--- config.mk ---
export PLATFORM = asap7
export DESIGN_NAME = ctr_cmd_scheduler
export DESIGN_NICKNAME = d
export VERILOG_FILES = /design/src/rtl/ctr_sched_pkg.sv /design/src/rtl/ctr_cmd_scheduler_rr_arbiter.sv /design/src/rtl/ctr_cmd_scheduler.sv
export SDC_FILE = /design/constraint.sdc
export NUM_CORES = 1
export LEC_CHECK = 0
export ABC_AREA = 1
export BUFFER_PORTS_ARGS = -buffer_cell BUFx2_ASAP7_75t_R
export CELL_PAD_IN_SITES_DETAIL_PLACEMENT = 1
export CELL_PAD_IN_SITES_GLOBAL_PLACEMENT = 2
export CORE_MARGIN = 2
export CORE_UTILIZATION = 34
export CORNER = TC
export CTS_BUF_LIST = BUFx2_ASAP7_75t_R BUFx4_ASAP7_75t_R BUFx8_ASAP7_75t_R
export DETAILED_ROUTE_END_ITERATION = 12
export HOLD_SLACK_MARGIN = 6.0
export MAX_ROUTING_LAYER = M5
export PLACE_DENSITY = 0.9
export SLEW_MARGIN = 20
export SYNTH_ARGS = -nofsm -noshare
export SYNTH_HDL_FRONTEND = slang
export SYNTH_SLANG_ARGS = --single-unit
--- constraint.sdc ---
# times in ps, capacitances in fF
create_clock -name clk -period 762 [get_ports clk]
set_input_delay 38.1 -clock clk [delete_from_list [all_inputs] [get_ports clk]]
set_output_delay 38.1 -clock clk [all_outputs]
set_load 2 [all_outputs]
--- src/rtl/ctr_sched_pkg.sv ---
// ctr_sched_pkg
// Shared definitions for the shared-counter command scheduler:
//   - opcode encodings carried on req_op
//   - scheduler FSM state encoding
//   - default parameter values for widths and requester count
package ctr_sched_pkg;

    localparam int DEF_NREQ  = 4;
    localparam int DEF_WIDTH = 4;
    localparam int DEF_RPT_W = 4;

    localparam logic [1:0] OP_CLR  = 2'b00;
    localparam logic [1:0] OP_LOAD = 2'b01;
    localparam logic [1:0] OP_UP   = 2'b10;
    localparam logic [1:0] OP_DOWN = 2'b11;

    typedef enum logic [1:0] {
        IDLE   = 2'd0,
        RUN    = 2'd1,
        SETTLE = 2'd2
    } sched_state_t;

endpackage

--- src/rtl/ctr_cmd_scheduler_rr_arbiter.sv ---
// rr_arbiter
// Purely combinational round-robin arbiter. The search begins at i_ptr and
// wraps modulo NREQ; the first asserted request wins. The caller owns the
// pointer register, so this block can be reused by any shared-resource
// controller.
// Ports:
//   i_req      NREQ  request vector
//   i_ptr      ID_W  index where the search starts
//   i_grant_en 1     allow a grant this cycle
//   o_grant    NREQ  one-hot grant (zero when disabled or no request)
//   o_idx      ID_W  encoded winner index (meaningful when o_valid)
//   o_valid    1     a grant is being issued
module rr_arbiter #(
    parameter int NREQ = 4,
    parameter int ID_W = $clog2(NREQ)
) (
    input  logic [NREQ-1:0] i_req,
    input  logic [ID_W-1:0] i_ptr,
    input  logic            i_grant_en,
    output logic [NREQ-1:0] o_grant,
    output logic [ID_W-1:0] o_idx,
    output logic            o_valid
);

    logic            w_found;
    logic [ID_W-1:0] w_idx;
    logic [ID_W-1:0] w_cand;

    always_comb begin
        w_found = 1'b0;
        w_idx   = '0;
        w_cand  = '0;
        for (int k = 0; k < NREQ; k++) begin
            w_cand = ID_W'((int'(i_ptr) + k) % NREQ);
            if (!w_found && i_req[w_cand]) begin
                w_found = 1'b1;
                w_idx   = w_cand;
            end
        end
    end

    always_comb begin
        o_grant = '0;
        if (i_grant_en && w_found) begin
            o_grant[w_idx] = 1'b1;
        end
    end

    assign o_idx   = w_idx;
    assign o_valid = i_grant_en && w_found;

endmodule

--- src/rtl/ctr_cmd_scheduler.sv ---
// ctr_cmd_scheduler
// Time-shares one up/down/load counter among NREQ requesters. A round-robin
// winner is accepted in IDLE, the counter pins are driven for the command's
// steps in RUN, and SETTLE reports the resulting count with a one-cycle
// done pulse.
//
// state  | meaning
// IDLE   | arbitrate; pulse req_ready to the winner and latch its command
// RUN    | drive counter pins; UP/DOWN repeat rpt+1 times, CLR/LOAD once
// SETTLE | counter idle; ctr_out holds the final value, pulse done_valid
//
// Ports:
//   clk, rst                     clock, synchronous active-high reset
//   req_valid/req_ready          per-requester handshake (ready one-hot)
//   req_op/req_data/req_rpt      packed per-requester command payloads
//   ctr_enable/ctr_rst/ctr_load  counter control pins (sole driver)
//   ctr_up_down/ctr_in           counter direction and load data
//   ctr_out                      counter value
//   done_valid/done_id/done_value completion pulse, winner id, final count
module ctr_cmd_scheduler
    import ctr_sched_pkg::*;
#(
    parameter int NREQ  = DEF_NREQ,
    parameter int WIDTH = DEF_WIDTH,
    parameter int RPT_W = DEF_RPT_W,
    parameter int ID_W  = $clog2(NREQ)
) (
    input  logic                   clk,
    input  logic                   rst,
    input  logic [NREQ-1:0]        req_valid,
    output logic [NREQ-1:0]        req_ready,
    input  logic [2*NREQ-1:0]      req_op,
    input  logic [WIDTH*NREQ-1:0]  req_data,
    input  logic [RPT_W*NREQ-1:0]  req_rpt,
    output logic                   ctr_enable,
    output logic                   ctr_rst,
    output logic                   ctr_load,
    output logic                   ctr_up_down,
    output logic [WIDTH-1:0]       ctr_in,
    input  logic [WIDTH-1:0]       ctr_out,
    output logic                   done_valid,
    output logic [ID_W-1:0]        done_id,
    output logic [WIDTH-1:0]       done_value
);

    sched_state_t     r_state;
    sched_state_t     w_state_nxt;
    logic [ID_W-1:0]  r_rr_ptr;
    logic [ID_W-1:0]  r_id;
    logic [1:0]       r_op;
    logic [WIDTH-1:0] r_data;
    logic [RPT_W-1:0] r_remaining;
    logic [ID_W-1:0]  r_done_id;
    logic [WIDTH-1:0] r_done_value;

    logic             w_grant_en;
    logic [NREQ-1:0]  w_grant;
    logic [ID_W-1:0]  w_grant_idx;
    logic             w_grant_valid;
    logic [ID_W-1:0]  w_ptr_nxt;
    logic [1:0]       w_sel_op;
    logic [WIDTH-1:0] w_sel_data;
    logic [RPT_W-1:0] w_sel_rpt;

    assign w_grant_en = (r_state == IDLE) && !rst;

    rr_arbiter #(
        .NREQ (NREQ),
        .ID_W (ID_W)
    ) u_arb (
        .i_req      (req_valid),
        .i_ptr      (r_rr_ptr),
        .i_grant_en (w_grant_en),
        .o_grant    (w_grant),
        .o_idx      (w_grant_idx),
        .o_valid    (w_grant_valid)
    );

    assign w_ptr_nxt = (w_grant_idx == ID_W'(NREQ - 1)) ? '0 : w_grant_idx + 1'b1;

    // Mux the winner's payload out of the packed request buses.
    always_comb begin
        w_sel_op   = '0;
        w_sel_data = '0;
        w_sel_rpt  = '0;
        for (int i = 0; i < NREQ; i++) begin
            if (w_grant_idx == ID_W'(i)) begin
                w_sel_op   = req_op[2*i +: 2];
                w_sel_data = req_data[WIDTH*i +: WIDTH];
                w_sel_rpt  = req_rpt[RPT_W*i +: RPT_W];
            end
        end
    end

    always_ff @(posedge clk) begin
        if (rst) begin
            r_state <= IDLE;
        end else begin
            r_state <= w_state_nxt;
        end
    end

    always_comb begin
        w_state_nxt = r_state;
        case (r_state)
            IDLE:    if (w_grant_valid) w_state_nxt = RUN;
            RUN:     if (r_remaining == '0) w_state_nxt = SETTLE;
            SETTLE:  w_state_nxt = IDLE;
            default: w_state_nxt = IDLE;
        endcase
    end

    // Command latch, step counting and completion record.
    always_ff @(posedge clk) begin
        if (rst) begin
            r_rr_ptr     <= '0;
            r_id         <= '0;
            r_op         <= OP_CLR;
            r_data       <= '0;
            r_remaining  <= '0;
            r_done_id    <= '0;
            r_done_value <= '0;
        end else begin
            case (r_state)
                IDLE: begin
                    if (w_grant_valid) begin
                        r_rr_ptr    <= w_ptr_nxt;
                        r_id        <= w_grant_idx;
                        r_op        <= w_sel_op;
                        r_data      <= w_sel_data;
                        // op[1] marks UP/DOWN, the only ops that repeat.
                        r_remaining <= w_sel_op[1] ? w_sel_rpt : '0;
                    end
                end
                RUN: begin
                    if (r_remaining != '0) begin
                        r_remaining <= r_remaining - 1'b1;
                    end
                end
                SETTLE: begin
                    r_done_id    <= r_id;
                    r_done_value <= ctr_out;
                end
                default: ;
            endcase
        end
    end

    always_comb begin
        req_ready   = '0;
        ctr_enable  = 1'b0;
        ctr_rst     = 1'b0;
        ctr_load    = 1'b0;
        ctr_up_down = 1'b0;
        ctr_in      = '0;
        done_valid  = 1'b0;
        done_id     = r_done_id;
        done_value  = r_done_value;
        if (rst) begin
            // Hold the shared counter cleared for as long as reset is high.
            ctr_enable = 1'b1;
            ctr_rst    = 1'b1;
        end else begin
            case (r_state)
                IDLE: begin
                    req_ready = w_grant;
                end
                RUN: begin
                    ctr_enable = 1'b1;
                    case (r_op)
                        OP_CLR:  ctr_rst = 1'b1;
                        OP_LOAD: begin
                            ctr_load = 1'b1;
                            ctr_in   = r_data;
                        end
                        default: ctr_up_down = ~r_op[0];
                    endcase
                end
                SETTLE: begin
                    // The last RUN step is already visible on ctr_out here.
                    done_valid = 1'b1;
                    done_id    = r_id;
                    done_value = ctr_out;
                end
                default: ;
            endcase
        end
    end

endmodule

==> results.py <==
metrics = {
    "global_route": {
        "grt_max_degree": 14,
        "track_usage": 0.0645,
        "overflow": 0,
        "grt_pass1_vias": 2183,
        "grt_pass1_wl_um": 1090,
    },
    "cells_and_area": {
        "diodes": 0,
        "nets": 356,
        "final_cell_mix": "71 x BUFx2, 34 x INVx1, 30 x NAND2x1, 22 x AO21x1, 22 x DFFHQNx1",
        "drive_above_1_share": 0.341,
        "final_common_cell": "BUFx2",
        "final_area_um2": 33.9,
        "syn2layout_area_growth_pct": 23.8,
        "postLayoutCoreUtil": 0.441,
    },
    "routing": {
        "vias_per_cell": 5.88,
        "wl_m3_um": 286,
        "drtAntennaViolNets": 0,
        "routedWlPerCell_um": 1.82,
        "totalWireLength_um": 673,
        "dr_wl_m4_um": 112,
        "firstDrtPassIters": 2,
        "post-route-drc-count": 0,
        "vias": 2171,
        "wl_m2_um": 256,
        "dr.first_iter.drc_count": 25,
    },
    "clocking": {
        "cts_root_buf": "BUFx2",
        "cts_resized": 0,
        "cts.sinks": 22,
        "hold_buffers": 0,
        "cts_buffer_depth": 2,
        "worstSkewPairLatency_ps": 49,
        "postCtsSetupBuffers": 0,
        "clk_pin_slew_ps": 39,
        "cts_inserted_buffers": 3,
        "cts_tree": "done",
        "htreeDepth": 1,
    },
    "synth": {
        "synth_area_per_cell_um2": 0.115,
        "ys_seq_elements": 22,
        "syn_nets": 289,
        "synth_cell_types": 28,
        "ys_seq_area_frac": 0.234,
        "ys_warn_count": 1,
        "netlist_instances": 239,
        "netlist_area_um2": 27.4,
    },
    "sta": {
        "setup_viol": 0,
        "fin_crit_sh": 0.673,
        "layout_min_cycle_time_ps": 513,
        "final_hold_viol_count": 0,
        "setup_tns_ps": 0,
        "slew_violations": 0,
        "rsz0062_at_grt": "false",
        "slew_headroom": 0.534,
        "max_freq_mhz": 1950,
        "max_slew.worst_pin.slew_ps": 149,
        "fin_skew_ps": 5.48,
    },
    "power_and_ir_drop": {
        "ir_drop_uv": 2240,
        "leakage_nw": 27.1,
        "power_density_nw_per_um2": 9400,
        "total_power_mw": 0.319,
    },
    "floorplan": {
        "pin_count": 69,
        "die_w_um": 13.0,
        "design.core.area_um2": 77.0,
        "die-area_um2": 169,
        "dieHeight_um": 13.0,
        "row_count": 32,
        "start_util": 0.356,
    },
    "outcome": {
        "status": "completed",
    },
    "placed_design": {
        "dpl_cell_area_um2": 33.5,
        "gp_congestion": 0.565,
        "dp_hpwl_um": 588,
        "port_buffers": 68,
    },
    "critical_path": {
        "cp_data_arrival_time_ps": 475,
        "cp-start-kind": "flip-flop",
        "worstPathMaxFanout": 12,
        "end_kind": "output pin",
        "cp.required_ps": 724,
        "crit_type": "flip-flop to output pin",
    },
    "job": {
        "cap_violations": 0,
    },
    "worst_hold_path": {
        "hp-class": "input port to flip-flop",
    },
}
## registers in the layout (all words and copies together), names as in the netlist
| register | count |
|---|---|
| r_data | 4 |
| r_done_id | 2 |
| r_done_value | 4 |
| r_id | 2 |
| r_op | 2 |
| r_remaining | 4 |
| r_rr_ptr | 2 |
| r_state | 2 |
## final timing paths
check	to	start	depth (start not counted)	slack (ps)
worst min-delay path	r_op[0]$_SDFFE_PP0P_	req_op[6]	3	9
worst min register to register	r_data[2]$_SDFFE_PP0P_	r_data[2]$_SDFFE_PP0P_	1	51
worst max-delay path	req_ready[2]	r_rr_ptr[0]$_SDFFE_PP0P_	10	249
worst max register to register	r_remaining[3]$_SDFFE_PP0P_	r_rr_ptr[0]$_SDFFE_PP0P_	12	252
## layer usage
| layer | vias up | track usage | share of wire |
|---|---|---|---|
| M1 | 920 | - | - |
| M2 | 1111 | 0.0991 | 0.38 |
| M3 | 112 | 0.0917 | 0.42 |
| M4 | 28 | 0.0455 | 0.17 |
| M5 | 0 | 0.00731 | 0.027 |
| M6 | 0 | - | 0 |
| M7 | - | - | 0 |
## Yosys cell counts
master	number	share of area
INVx2	2	0.0043
OAI22x1	2	0.011
NOR2x1	18	0.057
AOI21x1	14	0.060
NAND2x2	4	0.021
OR3x1	3	0.0096
AOI22x1	5	0.027
OAI21x1	16	0.068
NAND2x1	30	0.096
DFFHQNx1	22	0.23
AND2x2	10	0.032
INVx3	1	0.0027
AND3x1	15	0.048
AO22x1	5	0.024
OR2x2	1	0.0032
XNOR2x1	1	0.0064
AO21x1	22	0.070
BUFx2	4	0.011
NAND3x1	11	0.064
AND4x1	2	0.0074
OA211x2	2	0.0085
INVx1	34	0.054
NOR3x1	1	0.0058
XOR2x2	1	0.0058
BUFx6f	1	0.0053
OA21x2	2	0.0074
BUFx12f	1	0.0096
NOR2x2	9	0.048
## through the flow
stage | hold slack [ps] | std cells | worst slack (ps)
6_report | 8.66 | 369 | 249
3_5_place_dp | 52.4 | 365 | 252
3_3_place_gp | 52.1 | 365 | 268
4_1_cts | 7.92 | 369 | 245
5_1_grt | 6.98 | 369 | 223
2_1_floorplan | 46.3 | 239 | 377
## cell type report
class	count	area [um^2]
clock buffers	4	0.394
fillers	556	43.0
inverters	37	1.68
multi-input cells	174	18.6
flip-flops and latches	22	6.42
well taps	64	1.87
repair buffers	68	4.96
## critical path: stages, from the launching register on
cell      delay, ps
DFFHQNx1        121
INVx2            33
NAND2x1          31
NAND2x1          19
NOR2x1           19
NOR2x2           23
INVx1            22
NOR3x1           20
OAI21x1          66
AND3x1           44
BUFx2            23
## logic make-up after synthesis
family          count (synthesis)  synth area share
compound gates                 68             0.275
simple gates                  104             0.392
flops                          22             0.234
buf+inv                        43            0.0867
xor+xnor                        2            0.0122
## report_power, final
group	switching, mW	leakage [nW]	internal [mW]
clock	0.0103	0.443	0.00847
combinational	0.154	21.8	0.0811
sequential	0.0125	4.93	0.0532
total	0.176	27.1	0.143
No activity file was read; power rests on OpenSTA's default activity.
